<file path="config.mk">
export PLATFORM = ihp-sg13g2
export DESIGN_NAME = mem_access_unit
export DESIGN_NICKNAME = d
export VERILOG_FILES = /design/src/rtl/mem_access_unit.sv
export SDC_FILE = /design/constraint.sdc
export NUM_CORES = 1
export LEC_CHECK = 0
export ABC_AREA = 1
export BUFFER_PORTS_ARGS = -buffer_cell sg13g2_buf_2
export CAP_MARGIN = 40
export CORE_MARGIN = 22
export CORE_UTILIZATION = 40
export CTS_BUF_LIST = sg13g2_buf_8
export CTS_CLUSTER_SIZE = 5
export DETAILED_ROUTE_END_ITERATION = 8
export PLACE_DENSITY = 0.71
export SLEW_MARGIN = 20
export SYNTH_ARGS = -nofsm -noshare
export SYNTH_HDL_FRONTEND = slang
export SYNTH_SLANG_ARGS = --single-unit
</file>
<file path="constraint.sdc">
create_clock -name clk -period 1.1 [get_ports clk]
set_input_delay 0.11 -clock clk [delete_from_list [all_inputs] [get_ports clk]]
set_output_delay 0.11 -clock clk [all_outputs]
set_load 0.01 [all_outputs]
</file>
<file path="src/rtl/mem_access_unit.sv">
// Memory-stage controller: turns an EX/Mem load/store into a req/ack
// transaction on a variable-latency data-memory port, stalls the pipeline
// until it completes, and reports misaligned accesses and bus timeouts.
module mem_access_unit #(
  parameter int ADDR_WIDTH     = 32,
  parameter int TIMEOUT_CYCLES = 16
) (
  input  logic                  clk,
  input  logic                  rst,
  input  logic                  mem_read_en,
  input  logic                  mem_write_en,
  input  logic [31:0]           alu_result_in,
  input  logic [31:0]           write_data_in,
  output logic                  dmem_req,
  output logic                  dmem_we,
  output logic [ADDR_WIDTH-1:0] dmem_addr,
  output logic [31:0]           dmem_wdata,
  input  logic [31:0]           dmem_rdata,
  input  logic                  dmem_ack,
  output logic [31:0]           mem_read_data_out,
  output logic                  stall_out,
  output logic                  misalign_err,
  output logic                  bus_err
);

  localparam int CNT_WIDTH = $clog2(TIMEOUT_CYCLES) + 1;

  typedef enum logic [1:0] {
    IDLE   = 2'd0,
    ACCESS = 2'd1,
    DONE   = 2'd2
  } state_t;

  state_t               state, next_state;
  logic [CNT_WIDTH-1:0] wait_cnt;

  logic access;
  logic misaligned;
  logic timeout;

  // Both enables high is treated as a store: dmem_we simply follows mem_write_en.
  assign access     = mem_read_en | mem_write_en;
  assign misaligned = (alu_result_in[1:0] != 2'b00);
  assign timeout    = (wait_cnt == CNT_WIDTH'(TIMEOUT_CYCLES - 1));

  // State register.
  // NOTE: sequential state uses non-blocking (<=) so every flop samples
  // pre-edge values regardless of statement order.
  always_ff @(posedge clk or negedge rst) begin
    if (!rst) state <= IDLE;
    else      state <= next_state;
  end

  // Next-state and stall decode; stall depends on the live request in IDLE.
  // NOTE: every output of this block gets a default first, so no path can
  // leave one unassigned and infer a latch.
  always_comb begin
    next_state = state;
    stall_out  = 1'b0;
    unique case (state)
      IDLE: begin
        if (access && !misaligned) begin
          stall_out  = 1'b1;
          next_state = ACCESS;
        end
      end
      ACCESS: begin
        stall_out = 1'b1;
        if (dmem_ack || timeout) next_state = DONE;
      end
      DONE: begin
        // One free cycle lets Mem_WB capture; the held request is not re-evaluated.
        next_state = IDLE;
      end
      default: next_state = IDLE;
    endcase
  end

  // Memory port, result register, wait counter and error pulses.
  // NOTE: every register here is reset explicitly; this block holds plain
  // flops, not a memory array, so reset costs nothing and keeps outputs defined.
  always_ff @(posedge clk or negedge rst) begin
    if (!rst) begin
      dmem_req          <= 1'b0;
      dmem_we           <= 1'b0;
      dmem_addr         <= '0;
      dmem_wdata        <= '0;
      mem_read_data_out <= '0;
      misalign_err      <= 1'b0;
      bus_err           <= 1'b0;
      wait_cnt          <= '0;
    end else begin
      misalign_err <= 1'b0;
      bus_err      <= 1'b0;
      unique case (state)
        IDLE: begin
          if (access) begin
            if (misaligned) begin
              misalign_err      <= 1'b1;
              mem_read_data_out <= '0;
            end else begin
              dmem_req   <= 1'b1;
              dmem_we    <= mem_write_en;
              dmem_addr  <= alu_result_in[ADDR_WIDTH-1:0];
              dmem_wdata <= write_data_in;
              wait_cnt   <= '0;
            end
          end
        end
        ACCESS: begin
          if (dmem_ack) begin
            // An ack on the timeout cycle still completes normally.
            dmem_req <= 1'b0;
            if (!dmem_we) mem_read_data_out <= dmem_rdata;
          end else if (timeout) begin
            dmem_req          <= 1'b0;
            bus_err           <= 1'b1;
            mem_read_data_out <= '0;
          end else begin
            wait_cnt <= wait_cnt + 1'b1;
          end
        end
        default: ;
      endcase
    end
  end

endmodule

</file>
# Word-level counts from Yosys, hierarchy flattened
# Cells that the tools add are included.
classes:
  addsub: 1
  n_eq_ne: 11
  muxes: 27
  bitwise: 2
  n_reduce_logical: 11
ops:
  columns: ["cell", "n"]
  rows:
  - ["32-bit 2-to-1 mux", 5]
  - ["32-bit case mux with 2 select lines", 1]
  - ["5-bit 2-to-1 mux", 4]
  - ["2-bit != test (second input constant)", 7]
  - ["1-bit 2-to-1 mux", 11]
  - ["5-bit case mux with 2 select lines", 1]
  - ["5-bit AND reduction", 2]
  - ["3-bit != test (second input constant)", 2]
  - ["5-bit by 1-bit adder with 5-bit output (second input constant)", 1]
  - ["5-bit by 4-bit equality test with 1-bit output (second input constant)", 1]
  - ["2-bit 2-to-1 mux", 2]
  - ["1-bit case mux with 2 select lines", 2]
  - ["2-bit case mux with 2 select lines", 1]
  - ["4-bit AND reduction", 1]
  - ["2-bit nonzero test", 2]
  - ["3-bit AND reduction", 1]
  - ["2-bit by 1-bit equality test with 1-bit output (second input constant)", 1]
  - ["2-bit logical NOT", 1]
  - ["2-bit AND reduction", 1]
  - ["1-bit logical AND", 1]
  - ["1-bit logical NOT", 1]
  - ["1-bit logical OR", 1]
  - ["1-bit NOT", 1]
  - ["1-bit OR", 1]
totals:
  reg_bits: 107
  input_bits: 101
  output_inout_bits: 101
  wordCells: 61

# Logic depth before layout (Yosys ltp)
# Gate-level depths: netlist of run 1.
logic_depth:
  word_depth: 5
  depth_mapped: 10
  depth_no_buf: 7

# Least setup slack after synthesis of run 1
# No wires, ideal clock.
synth_path:
  path_type: "reg2reg"
  startpoint: "reg state[1]"
  endpoint: "reg dmem_addr[16]"
  setup_ns: 0.118
  arrival_ns: 0.898
  required_ns: 0.982
  path_slack_ns: 0.083
  stages_incl_launch_ff: 9
  path_buffers: 4
  period_less_slack_ns: 1.017
  path_cell_list: "dfrbpq_1 nor2_2 nand3_1 buf_2 nand2b_1 buf_4 buf_8 buf_8 mux2_1"
synth_between:
  elab_chain_cells: 2
synth_rtl:
  columns: ["element", "line", "text"]
  rows:
  - ["start, declared", "34", "state_t state, next_state;"]
  - ["start signal, assigned", "51", "else state <= next_state;"]
  - ["2-bit logical NOT", "95", "unique case (state)"]
  - ["3-bit AND reduction (no source line)", null, null]
  - ["end signal, assigned", "104", "dmem_addr <= alu_result_in[ADDR_WIDTH-1:0];"]
  - ["end, declared", "16", "output logic [ADDR_WIDTH-1:0] dmem_addr,"]
# No other way between the ends.
# A chain may end at the register's enable or synchronous reset.

# Final worst setup path of run 1
layout_path:
  startpoint: "reg wait_cnt[1]"
  endpoint: "reg mem_read_data_out[17]"
layout_between:
  elab_chain_cells: 3
layout_rtl:
  columns: ["element", "line", "text"]
  rows:
  - ["start, declared", "35", "logic [CNT_WIDTH-1:0] wait_cnt;"]
  - ["start signal, assigned", "120", "wait_cnt <= wait_cnt + 1'b1;"]
  - ["5-bit by 4-bit equality test with 1-bit output", "44", "assign timeout = (wait_cnt == CNT_WIDTH'(TIMEOUT_CYCLES - 1));"]
  - ["3-bit != test (no source line)", null, null]
  - ["5-bit AND reduction (no source line)", null, null]
  - ["end signal, assigned", "114", "if (!dmem_we) mem_read_data_out <= dmem_rdata;"]
  - ["end, declared", "20", "output logic [31:0] mem_read_data_out,"]
# No other way between the ends.

==> results of run 1 <==
routing by layer:
layer   part of all wire (%)  vias up  routed length, um  GRT usage (%)
Metal1                     -     1930                  -              -
Metal2                    55     1652              11180          17.83
Metal3                    44       58               8844          11.96
Metal4                   1.1        0                213              0
Metal5                     0        -                  0              0
placed cells by master (no fill, tap or decap), drive strengths merged:
cell type / instances
o21ai: 1
inv: 15
a21oi: 4
nor2b: 37
nand2: 79
mux2: 63
nand4: 32
nand3: 10
nor2: 9
dfrbpq: 107
nand2b: 1
buf: 306
logic make-up (layout without fill, tap and decap cells):
family | after synthesis | in the layout | synth area share [%]
mux | 63 | 63 | 13.73
flops | 107 | 107 | 62.97
compound gates | 5 | 5 | 0.5449
simple gates | 168 | 168 | 17.18
buf+inv | 37 | 321 | 5.580
per-stage QoR:
stage	utilization, %	hold WS, ns	total power, uW	setup slack, ns	TNS [ns]
final	57.96	0.07357	11430	-0.04490	-0.09085
after global routing	57.96	0.04979	11880	-0.09404	-2.547
after CTS	54.47	0.05535	11160	-0.04300	-0.5285
after detailed placement	51.82	0.2661	9038	-0.08233	-0.8505
after global placement	51.78	0.2594	8978	0.002685	0
after floorplan	-	0.2070	7882	0.08337	0
power groups by stage:
stage | Clock [uW] | Combinational, uW | Sequential, uW
after floorplan | 0 | 897 | 6980
after global placement | 0 | 2140 | 6830
after detailed placement | 0 | 2180 | 6860
after CTS | 2130 | 2220 | 6820
after global routing | 2250 | 2730 | 6900
final | 2070 | 2540 | 6820
worst max-delay path by stage:
stage	slack (ns)	from	to	depth (start not counted)
floorplan	0.08	state[1]	dmem_addr[16]	8
global placement	0.003	wait_cnt[1]	mem_read_data_out[24]	8
detailed placement	-0.08	mem_write_en	dmem_wdata[24]	8
CTS	-0.04	state[1]	stall_out	7
global route	-0.09	state[0]	stall_out	7
finish	-0.04	wait_cnt[1]	mem_read_data_out[17]	9
flip-flops by register name, summed over array words and instances (netlist names):
| name | flops |
|---|---|
| bus_err | 1 |
| dmem_addr | 32 |
| dmem_req | 1 |
| dmem_wdata | 32 |
| dmem_we | 1 |
| mem_read_data_out | 32 |
| misalign_err | 1 |
| state | 2 |
| wait_cnt | 5 |
worst max-delay path, cell delays in order, from the launching register on:
cell and delay, ns:
dfrbpq_2 0.19, nand2_2 0.06, nor2b_2 0.07, nand3_1 0.11
nand2_2 0.07, buf_2 0.09, buf_8 0.08, buf_8 0.08
nand4_1 0.19, nand2_2 0.07
cell type report:
type                            count  area [um^2]
Clock inverter                      5        27.22
Sequential cell                   107         5249
Fill cell                        1011         8468
Clock buffer                       17        401.0
Multi-Input combinational cell    236         2827
Timing Repair Buffer              289         3108
Inverter                           10        59.88
timing repair:
action / in CTS / in global routing
resized for setup: 16 / 107
setup endpoints to repair: 35 / 97
hold endpoints to repair: 0 / 0
setup buffers: 3 / 15
pin swaps: 3 / 21
==> key figures, run 1 <==
GRT
  – Pin count of the biggest net entering global routing: 17
  – Overflow after GRT: 0
  – Vias in the first global route: 3983
  – Initial antenna violation count: 0
  – GRT Overall Usage: 7.286%
  – First-pass GRT wire length: 28.94 mm

Pwr
  – Comb power frac: 22.2%
  – Worst vdd ir: 14.13 mV
  – Internal: 9092 uW
  – NetSw: 2334 uW
  – Leakage: 0.6316 uW
  – Clk network pwr share: 18.1%
  – Sw frac: 20.43%
  – Part of the power in registers: 59.7%
  – PwrDens: 978.9 mW/mm^2

Timing
  – Final period utilization: 104.1%
  – Final Setup Violations: 12
  – Final worst slack: -0.04490 ns
  – Hold Violations, Final: 0
  – Slew HR: 91.21%
  – Clk_skew: 0.003086 ns
  – Max-fanout violation count: 1
  – Final slew viol count: 0
  – Min Tclk post-route: 1.145 ns
  – Fmax: 873.4 MHz
  – Actual slew at the worst max-slew pin: 0.2203 ns
  – RSZ-0062 raised after global routing: true

Cells and area
  – Fin area: 0.01167 mm^2
  – Area delta synth->final: 40.21%
  – Ant diodes: 0
  – Share of layout cells above drive strength 1: 50.30%
  – Layout Cells excl Fill: 664
  – Net count, final: 762

Yosys
  – Synth top cells by count: dfrbpq_1, nand2_1, mux2_1
  – Leading register cell type out of synthesis: dfrbpq_1
  – Top cells by area, synth: dfrbpq_1, mux2_1, nand2_1, nand4_1, nor2b_1
  – Syn. warnings: 1
  – Syn nets: 481
  – Top cell type by total area after synthesis: dfrbpq_1
  – Register bit total from synthesis: 107
  – Post-Synthesis Cells: 380
  – Synth Cell Area: 0.008324 mm^2
  – Mean Syn Cell Area: 21.91 um^2
  – Sequential fraction of the synthesis area: 62.97%
  – Post-synth top area share: 62.97%
  – Synth cell types: 17
  – Top-count cell post-synth: dfrbpq_1

Route
  – Antenna viol nets, final: 0
  – Via total after detailed routing: 3640
  – DR WL/cell: 30.48 um
  – DRC Markers: 0
  – Via density: 5.482
  – Total wire length: 20.24 mm
  – TritonRoute pass-1 iters: 4
  – DR iter-0 viols: 137

Floorplan
  – Tap cells: 0
  – Core area: 0.02014 mm^2
  – Chip width: 188.3 um
  – Die area: 0.03544 mm^2
  – Row count: 37
  – Die Ht: 188.3 um
  – Starting Density: 41.33%
  – # IOs: 202

Outcome
  – Failing checks: max-fanout violations, negative setup slack
  – Status: complete, but fails checks

Clock network
  – Hold_buf cts: 0
  – TritonCTS Buffers: 17
  – Clock buffer depth: 2
  – # H-tree levels: 4
  – Worst skew pair latency: 0.23 ns
  – CTS Sinks: 107
  – TritonCTS clock tree: built
  – Clk slew on worst S/H paths: 0.03 ns
  – CTS root buf: buf_8

Setup path
  – Reg-to-reg endpoint: mem_read_data_out[17]
  – Setup crit end kind: flop
  – Worst setup SP type: flop
  – Reg2Reg Setup Slack: -0.04 ns
  – Setup CP Type: flop to flop
  – Worst r2r path cells: 9
  – Critical Path RT: 1.20 ns
  – RR Startpoint: wait_cnt[1]
  – CP max FO: 7
  – Crit path DAT: 1.25 ns

Place
  – GPL Wtd Cong: 0.5904
  – Cells after DPL: 627
  – # port buffers: 201
  – Placed Area: 0.01044 mm^2
  – Dpl hpwl: 15.90 mm

Min path
  – Hold crit path type: primary input to flop
  – Hold Path Origin: write_data_in[10]
  – Hold depth: 2
  – Hold Crit Endpoint: dmem_wdata[10]

Run
  – Max-Cap Viols: 0
Power figures use the tool's default switching activity.
==> inputs of run 2 (changes only) <==
- CORE_MARGIN: 22 -> 17
- SETUP_SLACK_MARGIN: default -> 0.3
==> run 2 against run 1 <==
Effect of this change:
- the flow still finishes with violations (max-fanout violations, negative setup slack)
- non-clock buffer count increased by 15
- clock skew increased by 0.0028 ns
- global-route usage increased by 0.69 points
- die area decreased by 10%
- largest cell class unchanged
- clock power increased by 3%
- final cell count increased by 3.8%
- hold slack got worse by 0.0081 ns
- largest power group unchanged
- via count increased by 4.7%
- utilization increased by 4.4 points
- combinational power increased by 17%
==> key figures, run 2 (synthesis results as in run 1) <==
Setup path
  – Critical Path RT: 1.22 ns
  – Crit-path cells: nand2_2 -> nor2b_2 -> nand3_1 -> nand2_2 -> nand3_1 -> buf_8 -> buf_16 -> buf_16 -> nand2_2 -> nand2_2
  – Setup CP Type: flop to flop
  – Setup crit end kind: flop
  – CP most frequent cell: nand2_2
  – Slowest cell on the critical path: dfrbpq_2
  – Crit path DAT: 1.31 ns
  – CP max FO: 8
  – CP max stage delay: 0.19 ns
  – Worst setup SP type: flop
  – RR Startpoint: wait_cnt[0]
  – CP startpoint: wait_cnt[0]

Place
  – Cells after DPL: 617
  – GPL Wtd Cong: 0.5360
  – # port buffers: 201
  – Placed Area: 0.01048 mm^2
  – Dpl hpwl: 14.52 mm

Route
  – Via density: 5.531
  – Total wire length: 20.08 mm
  – DR WL/cell: 29.15 um
  – Via total after detailed routing: 3811
  – DR iter-0 viols: 120
  – TritonRoute pass-1 iters: 4
  – Antenna viol nets, final: 0
  – DRC Markers: 0

Timing
  – Max-fanout violation count: 1
  – Min Tclk post-route: 1.185 ns
  – Final worst slack: -0.08535 ns
  – Setup_tns: -1.285 ns
  – Final period utilization: 107.8%
  – Final Setup Violations: 33
  – Actual slew at the worst max-slew pin: 0.2087 ns
  – RSZ-0062 raised after global routing: true
  – Slew HR: 91.68%
  – Fmax: 843.6 MHz
  – Final slew viol count: 0
  – Hold Violations, Final: 0
  – Clk_skew: 0.005893 ns

GRT
  – Vias in the first global route: 4009
  – GRT Overall Usage: 7.978%
  – First-pass GRT wire length: 28.38 mm
  – Pin count of the biggest net entering global routing: 17
  – Initial antenna violation count: 0
  – Overflow after GRT: 0

Pwr
  – Leakage: 0.5912 uW
  – PwrDens: 951.6 mW/mm^2
  – Worst vdd ir: 12.11 mV
  – Power Total: 11910 uW

Floorplan
  – # IOs: 202
  – Starting Density: 41.47%
  – Die Ht: 178.3 um
  – Row count: 37
  – Die area: 0.03178 mm^2
  – Tap cells: 0
  – Chip width: 178.3 um
  – Core area: 0.02007 mm^2

Cells and area
  – # fillers: 979
  – Fin area: 0.01252 mm^2
  – Top flop regs: dmem_addr (32), dmem_wdata (32), mem_read_data_out (32)
  – Area delta synth->final: 50.41%
  – Net count, final: 777
  – Layout Cells excl Fill: 689
  – Ant diodes: 0
  – Most frequent cells in the layout: buf_2, dfrbpq_1, mux2_1
  – Commonest non-fill, non-tap cell in the layout: buf_2
  – Share of layout cells above drive strength 1: 52.69%

Clock network
  – CTS root buf: buf_8
  – TritonCTS clock tree: built
  – Worst skew pair latency: 0.23 ns
  – Clock buffer depth: 2
  – Clk slew on worst S/H paths: 0.04 ns
  – CTS Sinks: 107
  – # H-tree levels: 4
  – TritonCTS Buffers: 17

Min path
  – Hold crit path type: primary input to flop
  – Hold Path Origin: write_data_in[0]

Outcome
  – Failing checks: max-fanout violations, negative setup slack
  – Status: complete, but fails checks

Run
  – Max-Cap Viols: 0
run 2: cell count changes in the layout (fill, tap and decap cells not counted), moves of 3 or more:
cell     change
buf_8       +11
buf_4        -6
a21oi_1      -3
inv_1       +10
a21oi_2      +3
buf_16      +13
nand2_1     -10
nand2_2     +10
run 2: worst paths after layout:
check | slack, ns | cells past startpoint | end
min | 0.07 | 2 | dmem_wdata[0]
max reg2reg | -0.09 | 10 | mem_read_data_out[14]
max in group asynchronous | 0.51 | 3 | dmem_addr[27]
max | -0.09 | 10 | mem_read_data_out[14]
min reg2reg | 0.27 | 1 | dmem_addr[1]
min in group asynchronous | 0.14 | 1 | dmem_wdata[0]
run 2: metrics by stage:
stage | utilization (%) | hold WS (ns) | worst slack (ns)
finish | 62.38 | 0.06546 | -0.08535
global placement | 52.17 | 0.2641 | 0.01103
detailed placement | 52.21 | 0.2664 | -0.1424
global route | 62.38 | 0.02281 | -0.1644
CTS | 58.86 | 0.04488 | 0.01701
floorplan | - | 0.2070 | 0.09228
run 2: metal layers:
layer   routed length [um]  GRT usage [%]  up-vias
Metal5                   3              0        -
Metal4                 395         0.1987        2
Metal3                8203          12.01       75
Metal2               11480          20.66     1755
Metal1                   -              -     1979
run 2: area by class of cell:
cell class | instances | area (um^2) | share of cell area (%)
clock inverter | 15 | 81.65 | 0.6521
multi-input combinational | 236 | 2876 | 22.97
inverter | 10 | 67.13 | 0.5362
timing repair buffer | 304 | 3847 | 30.72
clock buffer | 17 | 401.0 | 3.202
sequential | 107 | 5249 | 41.92
run 2: power breakdown:
group	internal [uW]	total, uW	switching (uW)
Clock	1170	2130	965
Combinational	1780	2960	1180
Sequential	6500	6820	327
Total	9450	11900	2470
run 2: repair_timing:
action                     CTS  global route
setup buffers               32             8
setup endpoints to repair  106           107
pin swaps                   21            33
hold buffers                 0             0
resized for setup           88            73
run 2: worst max-delay path, delay by kind of cell, from the launching register on:
kind / cells / cell delay [ns]
buffers and inverters: 3 / 0.29
DFF: 1 / 0.19
and+or+nand+nor: 7 / 0.59
==> inputs of run 3 (changes only) <==
- BUFFER_PORTS_ARGS: -buffer_cell sg13g2_buf_2 -> default
- DONT_BUFFER_PORTS: default -> 1
- PLACE_DENSITY: 0.71 -> 0.6
==> run 3 against run 2 <==
Effect of this change:
- the flow finishes with violations (negative hold slack, max-fanout violations, negative setup slack)
- maximum frequency grew 4.8%
- sequential share of layout area up 5.8 points
- utilization decreased by 7.5 points
- clock power barely moved
==> key figures, run 3 (synthesis results as in run 1) <==
Outcome
  – Status: complete, but fails checks
  – Failing checks: negative hold slack, max-fanout violations, negative setup slack

Run
  – Max-Cap Viols: 0

Pwr
  – PwrDens: 1001 mW/mm^2
  – Worst vdd ir: 14.62 mV
  – Leakage: 0.6749 uW

Floorplan
  – Row count: 37
  – Die area: 0.03178 mm^2
  – Tap cells: 0
  – Starting Density: 41.47%
  – Die Ht: 178.3 um
  – Chip width: 178.3 um
  – Core area: 0.02007 mm^2
  – # IOs: 202

Timing
  – Slew HR: 93.53%
  – Final period utilization: 102.8%
  – Clk_skew: 0.003992 ns
  – Fmax: 884.3 MHz
  – Min Hold Slack: -0.009003 ns
  – Hold Violations, Final: 24
  – Final Setup Violations: 12
  – Min Tclk post-route: 1.131 ns
  – RSZ-0062 raised after global routing: true
  – Max-fanout violation count: 1
  – Final worst slack: -0.03082 ns
  – Final slew viol count: 0
  – Actual slew at the worst max-slew pin: 0.1622 ns

GRT
  – Overflow after GRT: 0
  – Pin count of the biggest net entering global routing: 107
  – First-pass GRT wire length: 26.02 mm
  – GRT Overall Usage: 7.356%
  – Vias in the first global route: 3450
  – Initial antenna violation count: 0

Setup path
  – Crit path DAT: 1.24 ns
  – CP max FO: 6
  – CP max stage delay: 0.19 ns
  – Setup crit end kind: flop
  – Buf/Inv on CP: 5
  – Setup CP Type: flop to flop
  – Slowest cell on the critical path: dfrbpq_2
  – Worst setup SP type: flop
  – Crit-path cells: nor2_2 -> nand3_1 -> nand2b_1 -> buf_8 -> buf_1 -> buf_8 -> buf_8 -> nand2_2 -> buf_2 -> a21oi_2
  – Critical Path RT: 1.21 ns
  – CP top delay family: buffers and inverters
  – CP most frequent cell: buf_8

Clock network
  – Clock buffer depth: 2
  – TritonCTS clock tree: built
  – TritonCTS Buffers: 17
  – # H-tree levels: 4
  – Worst skew pair latency: 0.23 ns
  – CTS Sinks: 107
  – Clk slew on worst S/H paths: 0.03 ns
  – CTS root buf: buf_8

Cells and area
  – Most frequent cells in the layout: dfrbpq_1, dlygate4sd3_1, mux2_1
  – Net count, final: 617
  – Area delta synth->final: 32.28%
  – Ant diodes: 0
  – Commonest non-fill, non-tap cell in the layout: dfrbpq_1
  – Top flop regs: dmem_addr (32), dmem_wdata (32), mem_read_data_out (32)
  – Final Util: 54.86%
  – Share of layout cells above drive strength 1: 25.38%

Route
  – DR WL/cell: 33.93 um
  – DRC Markers: 0
  – Via density: 5.955
  – TritonRoute pass-1 iters: 4
  – Total wire length: 17.92 mm
  – Via total after detailed routing: 3144
  – Antenna viol nets, final: 0
  – DR iter-0 viols: 130

Place
  – Dpl hpwl: 12.37 mm
  – # port buffers: 0
  – GPL Wtd Cong: 0.5669

Min path
  – Hold crit path type: primary input to async pin
## run 3: cell types whose count changed in the layout (fill, tap and decap cells not counted), moves of 5 or more
cell	delta
buf_1	-9
buf_8	-5
nand2_1	+10
dlygate4sd3_1	+66
nand2_2	-10
buf_16	-12
buf_2	-202
## run 3: area by class of cell
class	instances	area (um^2)
repair buffers	144	2393
multi-input cells	236	2821
fillers	989	9061
flip-flops and latches	107	5251
clock inverters	14	76.20
clock buffers	17	401.0
inverters	10	68.95
## run 3: through the flow
stage	worst slack [ns]	instance area, um^2	power (uW)	std cells	setup TNS (ns)
floorplan	0.09228	8529	8011	380	0
global placement	0.01347	8495	8318	398	0
detailed placement	-0.03235	8495	8335	398	-0.1580
CTS	-0.008480	10740	11010	514	-0.008480
global route	-0.09224	11010	11450	528	-4.165
finish	-0.03082	11010	11030	528	-0.1070
## run 3: worst reg2reg max path: stages, from the launching register on
cell	delay [ns]
dfrbpq_2	0.19
nor2_2	0.06
nand3_1	0.09
nand2b_1	0.13
buf_8	0.10
buf_1	0.08
buf_8	0.08
buf_8	0.07
nand2_2	0.06
buf_2	0.10
a21oi_2	0.06
## run 3: timing repair
item / CTS / global route
setup endpoints to repair: 106 / 106
gates resized for setup: 84 / 18
hold buffers: 57 / 9
endpoints found under the hold margin: 58 / 10
pin swaps: 10 / 9
setup buffers: 28 / 5
## run 3: worst paths after layout
path,from,end,slack [ns],depth (start not counted)
worst max-delay path,state[1],wait_cnt[4],-0.03,10
worst min-delay path,rst,dmem_addr[24],-0.009,0
worst max register to register,state[1],wait_cnt[4],-0.03,10
worst min register to register,wait_cnt[4],wait_cnt[4],0.29,2
max in group asynchronous,rst,dmem_addr[19],0.69,1
min in group clk,alu_result_in[0],misalign_err,0.02,2
## run 3: layer usage
layer	vias to the layer above	global-route usage [%]	routed length, um
Metal4	0	0	124
Metal3	29	12.05	8075
Metal5	-	0	0
Metal2	1463	18.00	9716
Metal1	1652	-	-
## run 3: power by group
part | switching [uW] | internal (uW)
sequential | 665 | 6510
clock | 968 | 1170
combinational | 590 | 1130
total | 2220 | 8800
